File: src/rtl/sfifo_pkg.sv
// Shared constants and helpers for the flexible synchronous FIFO.
package sfifo_pkg;

  // Bit positions inside the write-1-to-clear error vector
  localparam int ERR_OV = 0;
  localparam int ERR_UD = 1;

  // Pointer increment that wraps at an arbitrary depth rather than at 2^n
  function automatic int ptr_inc(input int ptr, input int depth);
    return (ptr == depth - 1) ? 0 : ptr + 1;
  endfunction

endpackage

File: src/rtl/sfifo_flex_mem.sv
// DEPTH x DATA_WIDTH storage: synchronous write port, asynchronous read port.
module sfifo_flex_mem #(
  parameter int DATA_WIDTH = 32,
  parameter int DEPTH      = 6,
  parameter int PTR_W      = $clog2(DEPTH)
) (
  input  logic                  wclk,
  input  logic                  we,
  input  logic [PTR_W-1:0]      waddr,
  input  logic [DATA_WIDTH-1:0] wdata,
  input  logic [PTR_W-1:0]      raddr,
  output logic [DATA_WIDTH-1:0] rdata
);

  logic [DATA_WIDTH-1:0] mem [DEPTH];

  // Store the incoming word at the write pointer; contents need no reset
  always_ff @(posedge wclk) begin
    if (we) mem[waddr] <= wdata;
  end

  assign rdata = mem[raddr];

endmodule

File: src/rtl/sfifo_flex.sv
// Single-clock FIFO with arbitrary depth, occupancy/threshold status,
// sticky error flags, high-water mark, flush and optional output register.
module sfifo_flex
  import sfifo_pkg::*;
#(
  parameter int DATA_WIDTH = 32,
  parameter int DEPTH      = 6,
  parameter int OUT_REG    = 0,
  parameter int CNT_W      = $clog2(DEPTH + 1)
) (
  input  logic                  wclk,
  input  logic                  rst_n,
  input  logic                  flush,
  input  logic                  wr,
  input  logic [DATA_WIDTH-1:0] data_in,
  input  logic                  rd,
  output logic [DATA_WIDTH-1:0] data_out,
  output logic                  rd_valid,
  output logic                  sfifo_full,
  output logic                  sfifo_empty,
  output logic [CNT_W-1:0]      count,
  input  logic [CNT_W-1:0]      af_th,
  input  logic [CNT_W-1:0]      ae_th,
  output logic                  sfifo_almost_full,
  output logic                  sfifo_almost_empty,
  input  logic [1:0]            err_clr,
  output logic                  sfifo_ov,
  output logic                  sfifo_ud,
  output logic [CNT_W-1:0]      hwm
);

  localparam int              PTR_W   = $clog2(DEPTH);
  localparam logic [CNT_W-1:0] DEPTH_C = CNT_W'(DEPTH);

  logic [PTR_W-1:0]      wr_ptr, rd_ptr;
  logic [CNT_W-1:0]      cnt_q, cnt_nxt;
  logic [CNT_W-1:0]      hwm_q, hwm_nxt;
  logic                  ov_q, ov_nxt;
  logic                  ud_q, ud_nxt;
  logic                  full, empty;
  logic                  we, re;
  logic [DATA_WIDTH-1:0] rdata;

  // Accepts depend only on registered occupancy; flush overrides both
  assign full  = (cnt_q == DEPTH_C);
  assign empty = (cnt_q == '0);
  assign we    = wr & ~full & ~flush;
  assign re    = rd & ~empty & ~flush;

  // Next occupancy, sticky error flags and high-water mark
  always_comb begin
    cnt_nxt = cnt_q;
    if (flush)           cnt_nxt = '0;
    else if (we && !re)  cnt_nxt = cnt_q + 1'b1;
    else if (re && !we)  cnt_nxt = cnt_q - 1'b1;

    ov_nxt = ov_q;
    if (err_clr[ERR_OV])       ov_nxt = 1'b0;
    if (wr && full && !flush)  ov_nxt = 1'b1;

    ud_nxt = ud_q;
    if (err_clr[ERR_UD])       ud_nxt = 1'b0;
    if (rd && empty && !flush) ud_nxt = 1'b1;

    if (err_clr != 2'b00)      hwm_nxt = cnt_nxt;
    else if (cnt_nxt > hwm_q)  hwm_nxt = cnt_nxt;
    else                       hwm_nxt = hwm_q;
  end

  // Control state: pointers, occupancy and status registers
  always_ff @(posedge wclk or negedge rst_n) begin
    if (!rst_n) begin
      wr_ptr <= '0;
      rd_ptr <= '0;
      cnt_q  <= '0;
      ov_q   <= 1'b0;
      ud_q   <= 1'b0;
      hwm_q  <= '0;
    end else begin
      if (flush) begin
        wr_ptr <= '0;
        rd_ptr <= '0;
      end else begin
        if (we) wr_ptr <= PTR_W'(ptr_inc(int'(wr_ptr), DEPTH));
        if (re) rd_ptr <= PTR_W'(ptr_inc(int'(rd_ptr), DEPTH));
      end
      cnt_q <= cnt_nxt;
      ov_q  <= ov_nxt;
      ud_q  <= ud_nxt;
      hwm_q <= hwm_nxt;
    end
  end

  sfifo_flex_mem #(
    .DATA_WIDTH (DATA_WIDTH),
    .DEPTH      (DEPTH),
    .PTR_W      (PTR_W)
  ) u_mem (
    .wclk  (wclk),
    .we    (we),
    .waddr (wr_ptr),
    .wdata (data_in),
    .raddr (rd_ptr),
    .rdata (rdata)
  );

  generate
    if (OUT_REG != 0) begin : g_oreg
      logic [DATA_WIDTH-1:0] dout_p1;
      logic                  vld_p1;

      // Stage p1: capture the head word on an accepted read
      always_ff @(posedge wclk or negedge rst_n) begin
        if (!rst_n) begin
          dout_p1 <= '0;
          vld_p1  <= 1'b0;
        end else begin
          vld_p1 <= re;
          if (re) dout_p1 <= rdata;
        end
      end

      assign data_out = dout_p1;
      assign rd_valid = vld_p1;
    end else begin : g_comb
      assign data_out = rdata;
      assign rd_valid = re;
    end
  endgenerate

  assign sfifo_full         = full;
  assign sfifo_empty        = empty;
  assign count              = cnt_q;
  assign sfifo_ov           = ov_q;
  assign sfifo_ud           = ud_q;
  assign hwm                = hwm_q;
  assign sfifo_almost_full  = (cnt_q >= af_th);
  assign sfifo_almost_empty = (cnt_q <= ae_th);

endmodule
File: config.mk
export PLATFORM = asap7
export DESIGN_NAME = sfifo_flex
export DESIGN_NICKNAME = d
export VERILOG_FILES = /design/src/rtl/sfifo_pkg.sv /design/src/rtl/sfifo_flex_mem.sv /design/src/rtl/sfifo_flex.sv
export SDC_FILE = /design/constraint.sdc
export NUM_CORES = 1
export LEC_CHECK = 0
export ABC_AREA = 1
export BUFFER_PORTS_ARGS = -buffer_cell BUFx2_ASAP7_75t_R
export CORE_UTILIZATION = 25
export CORNER = TC
export DETAILED_ROUTE_END_ITERATION = 6
export GPL_TIMING_DRIVEN = 0
export PLACE_DENSITY = 0.5
export SKIP_CTS_REPAIR_TIMING = 1
export SLEW_MARGIN = 25
export SYNTH_ARGS = -nofsm -noshare
export SYNTH_HDL_FRONTEND = slang
export SYNTH_SLANG_ARGS = --single-unit
File: constraint.sdc
# times in ps, capacitances in fF
create_clock -name wclk -period 360 [get_ports wclk]
set_input_delay 90 -clock wclk [delete_from_list [all_inputs] [get_ports wclk]]
set_output_delay 90 -clock wclk [all_outputs]
set_load 0.5 [all_outputs]
==> results.json, run 1 <==
{
  "finalSetupViolCount": 32,
  "cp.required_ps": 270,
  "track_usage_pct": 6.29,
  "pre_cts_ws_ps": -44.1,
  "run_status": "finished with violations",
  "cts_buffer_depth": 3,
  "synth_ff_type": "DFFHQNx1",
  "netlist_area_um2": 136,
  "grt_pass1_vias": 8730,
  "place_hpwl_mm": 2.37,
  "peakVddDrop_mv": 4.00,
  "hp-class": "primary input to asynchronous set/reset pin",
  "crit_path_top_delay_cell": "DFFASRHQNx1",
  "post-route-drc-count": 0,
  "min_period_over_period_pct": 118,
  "yosysTopAreaCellShare_pct": 41.1,
  "vias": 9379,
  "nets": 1214,
  "finalClockSkew_ps": 7.58,
  "worst_slack_ps": -65.1,
  "maxSlewHeadroom_pct": 69.0,
  "final.setup.tns_ps": -1983,
  "critPathMostFrequentCell": "BUFx6f",
  "cts_htree_levels": 1,
  "power_density_nw_per_um2": 19800,
  "synth.yosys.seq_area_share_pct": 45.0,
  "cts_tree": "done",
  "max_freq_ghz": 2.35,
  "ant_nets": 0,
  "hold_viol_final": 0,
  "n_antenna_cell": 0,
  "synthCells": 1038,
  "root_buffer": "BUFx8",
  "routed_via_density": 6.96,
  "boundaryPins": 90,
  "rsz0062_at_grt": "yes",
  "drt_wl_total_mm": 3.42,
  "yosys_warnings": 1,
  "path_class": "flop to output port",
  "slowest_delay_ps": 74,
  "overflow": 0,
  "end_kind": "output port",
  "maxCapViolCount": 0,
  "synth_cell_types": 34,
  "clk_latency_ps": 83,
  "hold_slack_ps": 10.0,
  "drv_slew": 0,
  "synthArstFlopShare_pct": 6.80,
  "coreArea_um2": 540,
  "synthTopCellsByArea": "DFFHQNx1 (41%), AO21x1 (19%), NOR2x1 (13%), DFFASRHQNx1 (3.9%), OAI21x1 (3.5%)",
  "ff2ff_setup_slack_ps": 20,
  "path_clk_slew_ps": 18,
  "synth_common_cells": "AO21x1 (292), NOR2x1 (208), DFFHQNx1 (192)",
  "startpoint_type": "flop",
  "avgSynthCellArea_um2": 0.131,
  "cellLeakagePower_nw": 132,
  "start_util_pct": 25.2,
  "period_needed_ps": 425,
  "synth-seq-cells": 206,
  "initialDrtViolationCount": 160,
  "final_cells": 1347,
  "dpl.cell_count": 1311,
  "syn_to_final_growth_pct": 15.3,
  "worstPathCellList": "BUFx6f -> INVx6 -> BUFx6f -> OR3x1 -> OA211x2 -> OAI21x1 -> BUFx3",
  "cts.sinks": 206,
  "grt_max_degree": 23,
  "violations": "negative setup slack",
  "critPathMaxFanout": 12,
  "gp_congestion": 0.548,
  "die_height_um": 25.3,
  "rows": 86,
  "cts_buffers": 14,
  "drtPass1Iterations": 4,
  "grt_pass1_wl_mm": 5.07,
  "port_buffers": 88,
  "worst-endpoint-arrival_ps": 335,
  "max_slew.worst_pin.slew_ps": 99.3,
  "wl_per_cell_um": 2.54,
  "die_width_um": 25.3,
  "synth_top_area_cell": "DFFHQNx1",
  "dieArea_um2": 642,
  "yosysMostFrequentCell": "AO21x1",
  "drive_above_1_share_pct": 22.0
}
stage by stage:
stage | total power, W | util (%) | area [um2]
detailed placement | 0.00250 | 27.4 | 148
floorplan | 0.00217 | - | 137
finish | 0.00311 | 29.0 | 157
CTS | 0.00305 | 28.5 | 154
global route | 0.00324 | 29.0 | 157
global placement | 0.00250 | 27.4 | 148
sequential cells by signal (all words and copies together), names as in the netlist:
| signal | cells |
|---|---|
| u_mem.mem | 192 |
| count | 3 |
| hwm | 3 |
| rd_ptr | 3 |
| wr_ptr | 3 |
| sfifo_ov | 1 |
| sfifo_ud | 1 |
kinds of logic (layout without fill, tap and decap cells):
kind of cell	after synthesis	in the layout	share of synthesized area (%)
xor+xnor	1	1	0.129
flops	206	206	45.0
buf+inv	138	262	6.83
other cells	1	14	0.0321
compound gates	415	415	29.4
simple gates	277	277	18.5
path summary, 6_finish.rpt:
path / depth (start not counted) / end / start
max in group asynchronous: 1 / rd_ptr[1] / rst_n
hold reg to reg: 2 / sfifo_ov / sfifo_ov
min in group wclk: 3 / sfifo_ov / err_clr[0]
hold / removal: 1 / hwm[1] / rst_n
setup reg to reg: 12 / hwm[1] / count[1]
setup / recovery: 7 / data_out[31] / rd_ptr[0]
layout by cell type, fill, tap and decap left out, drive strengths merged, types with 7 or more instances in the layout:
| master | instances |
|---|---|
| AOI21 | 39 |
| NAND3 | 7 |
| OAI21 | 41 |
| DFFASRHQN | 14 |
| DFFHQN | 192 |
| TIEHI | 14 |
| NAND2 | 16 |
| OA211 | 33 |
| INV | 60 |
| AO21 | 292 |
| OR3 | 33 |
| NOR2 | 211 |
| BUF | 201 |
layer usage:
layer / up-vias / global-route usage [%] / wire length, um
M4: 81 / 1.58 / 216
M2: 5159 / 15.4 / 1520
M6: 0 / 0 / 0
M3: 406 / 12.4 / 1590
M5: 0 / 1.18 / 94
M1: 3733 / - / -
M7: - / 0 / 0
cell type report:
| cell class | count | area, um2 |
|---|---|---|
| multi-input cells | 693 | 65.6 |
| tie cells | 14 | 0.612 |
| flip-flops and latches | 206 | 61.3 |
| well taps | 172 | 5.02 |
| fillers | 2499 | 384 |
| repair buffers | 102 | 7.89 |
| inverters | 59 | 2.87 |
| clock buffers | 20 | 5.28 |
| clock inverters | 2 | 0.394 |
| plain buffers | 79 | 7.93 |
critical path: cells and delay by family, from the launching register on:
kind                   cells  cell delay [ps]
AND/OR/NAND/NOR            1               26
buffers and inverters      4               91
AO/OA/AOI/OAI              2               57
flip-flops                 1               74
report_power, final:
part | internal [W] | switching, W | leakage (nW)
clock | 0.000310 | 0.000246 | 8.37
combinational | 0.000762 | 0.000613 | 78.0
sequential | 0.00104 | 0.000145 | 45.3
total | 0.00211 | 0.00100 | 132
Note: power is estimated with default switching activity, not from simulation.
==> inputs of run 2 (changes only) <==
--- a/config.mk
+++ b/config.mk
@@ -16,4 +16,6 @@
 export SLEW_MARGIN = 25
 export SYNTH_ARGS = -nofsm -noshare
 export SYNTH_HDL_FRONTEND = slang
+export SYNTH_HIERARCHICAL = 1
+export SYNTH_MINIMUM_KEEP_SIZE = 0
 export SYNTH_SLANG_ARGS = --single-unit
==> run 2 against run 1 <==
Effect of this change:
- the run still ends with negative setup slack unresolved
- cell count up 5.3%
- first-iteration DRC count down 38%
- total power up 10%
- clock power up 10%
- synthesized cell count up 5.6%
- maximum frequency up 5.4%
- global-route usage about the same
- largest cell class unchanged
- highest routed layer unchanged
==> results.json, run 2 <==
{
  "final_cells": 1418,
  "cellLeakagePower_nw": 156,
  "path_clk_slew_ps": 16,
  "clkPwrFrac_pct": 17.8,
  "crit_path_top_delay_cell": "DFFASRHQNx1",
  "worstPathCellList": "INVx3 -> BUFx6f -> BUFx3 -> OAI21x1 -> OAI22x1 -> AOI21x1 -> BUFx2",
  "synth_common_cells": "NAND2x1 (207), DFFHQNx1 (192), OAI21x1 (172)",
  "synthArstFlopShare_pct": 6.80,
  "total_power_w": 0.00344,
  "clk_latency_ps": 82,
  "layout_commonest_cell": "NAND2x1",
  "startpoint_type": "flop",
  "dpl.cell_count": 1379,
  "cts_tree": "done",
  "yosysMostFrequentCell": "NAND2x1",
  "run_status": "finished with violations",
  "placed_area_um2": 165,
  "overflow": 0,
  "maxSlewHeadroom_pct": 70.1,
  "internal-power_w": 0.00223,
  "max_freq_ghz": 2.48,
  "grt_pass1_vias": 9129,
  "worst-endpoint-arrival_ps": 313,
  "swShare_pct": 35.1,
  "synthTopCellsByArea": "DFFHQNx1 (37%), OAI21x1 (13%), NAND2x1 (12%), OA21x2 (6.8%), NOR2x1 (6.6%)",
  "grt_pass1_wl_mm": 5.47,
  "top_register": "u_mem/mem",
  "gp_congestion": 0.529,
  "grt_max_degree": 22,
  "initialDrtViolationCount": 99,
  "netlist_area_um2": 153,
  "root_buffer": "BUFx8",
  "synth_ff_type": "DFFHQNx1",
  "drtPass1Iterations": 3,
  "largest_reg_flops": 192,
  "cts_buffers": 14,
  "cts_htree_levels": 1,
  "p_sw_w": 0.00120,
  "final_cell_mix": "NAND2x1 (207), DFFHQNx1 (192), OAI21x1 (172), NOR2x1 (114)",
  "yosys_warnings": 33,
  "avgSynthCellArea_um2": 0.140,
  "coreArea_um2": 606,
  "power_density_nw_per_um2": 19700,
  "drv_slew": 0,
  "die_height_um": 26.7,
  "drt_wl_total_mm": 3.72,
  "drive_above_1_share_pct": 28.3,
  "hp-class": "primary input to asynchronous set/reset pin",
  "yosysTopAreaCellShare_pct": 36.6,
  "path_class": "flop to output port",
  "maxCapViolCount": 0,
  "worst_slack_ps": -43.2,
  "routed_via_density": 6.90,
  "slowest_delay_ps": 68,
  "finalClockSkew_ps": 5.44,
  "synth-seq-cells": 206,
  "end_kind": "output port",
  "fin_area_um2": 175,
  "n_antenna_cell": 0,
  "violations": "negative setup slack",
  "finalSetupViolCount": 32,
  "boundaryPins": 90,
  "final.setup.tns_ps": -1283,
  "place_hpwl_mm": 2.56,
  "port_buffers": 88,
  "critPathMaxFanout": 10,
  "period_needed_ps": 403,
  "die_width_um": 26.7,
  "postLayoutCoreUtil_pct": 28.8,
  "synth.yosys.seq_area_share_pct": 40.1,
  "seq_power_share_pct": 42.3,
  "start_util_pct": 25.2,
  "peakVddDrop_mv": 4.49,
  "rsz0062_at_grt": "yes",
  "rows": 91,
  "synth_top_area_cell": "DFFHQNx1",
  "pwr-share-comb_pct": 39.9,
  "dieArea_um2": 715,
  "nets": 1273,
  "ant_nets": 0,
  "post-route-drc-count": 0,
  "track_usage_pct": 6.27,
  "syn_to_final_growth_pct": 14.3,
  "synthCells": 1096,
  "cp.required_ps": 270,
  "min_period_over_period_pct": 112,
  "r2r_start": "count[1]",
  "wl_per_cell_um": 2.63,
  "synth_cell_types": 32,
  "cp-startpoint": "rd_ptr[0]",
  "nFillCells": 2750,
  "max_slew.worst_pin.slew_ps": 95.8,
  "cts.sinks": 206,
  "vias": 9779,
  "cts_buffer_depth": 3,
  "hold_viol_final": 0
}
==> run 2: changes by cell type in the layout (fill, tap and decap cells not counted), moves of 33 or more <==
cell,change
AO21x1,-289
OA211x2,-33
NAND2x1,+196
OAI21x1,+131
NOR2x1,-94
OA21x2,+101
==> run 2: area by class of cell <==
cell class	count	area, um2	share of cell area (%)
Timing Repair Buffer	104	7.93	4.54
Sequential cell	206	61.3	35.1
Tie cell	14	0.612	0.350
Multi-Input combinational cell	745	79.5	45.5
Tap cell	182	5.31	3.04
Clock buffer	24	6.24	3.57
Buffer	75	10.5	6.00
Inverter	68	3.48	1.99
==> run 2: cells by family after synthesis <==
kind of cell	count (synthesis)	synth area share, %
flops	206	40.1
simple gates	349	20.7
compound gates	395	31.0
other cells	1	0.0286
buf+inv	144	8.04
xor+xnor	1	0.105
==> run 2: metal layers <==
layer / routed length [um] / up-vias / GRT usage [%]
M6: 0 / 0 / 0
M2: 1690 / 5517 / 15.7
M3: 1740 / 320 / 12.3
M1: - / 3875 / -
M7: 0 / - / 0
M5: 69 / 0 / 0.979
M4: 229 / 67 / 1.50
==> run 2: critical path, delay by kind of cell, from the launching register on <==
family	cells	cell delay, ps
buf+inv	4	111
compound gates	3	46
flops	1	68
==> run 2: path summary, 6_finish.rpt <==
path	to	slack, ps	depth (start not counted)
setup reg to reg	hwm[0]	21	13
hold / removal	sfifo_ov	11	1
min in group wclk	count[1]	28	2
hold reg to reg	u_mem/mem[4][6]	53	1
setup / recovery	data_out[7]	-43	7
max in group asynchronous	wr_ptr[1]	323	1
==> run 2: stage by stage <==
step	hold WS (ps)	setup WS, ps
after floorplan	52.0	25.9
after global placement	53.1	0.458
after detailed placement	53.4	-1.93
after CTS	9.44	-87.8
after global routing	7.72	-60.6
final	11.5	-43.2
==> run 2: power groups by stage <==
stage | Sequential, W | Clock (W) | Combinational, W
3_5_place_dp | 0.00148 | 0 | 0.00131
6_report | 0.00145 | 0.000613 | 0.00137
4_1_cts | 0.00145 | 0.000626 | 0.00132
2_1_floorplan | 0.00146 | 0 | 0.00103
3_3_place_gp | 0.00147 | 0 | 0.00131
5_1_grt | 0.00147 | 0.000643 | 0.00145
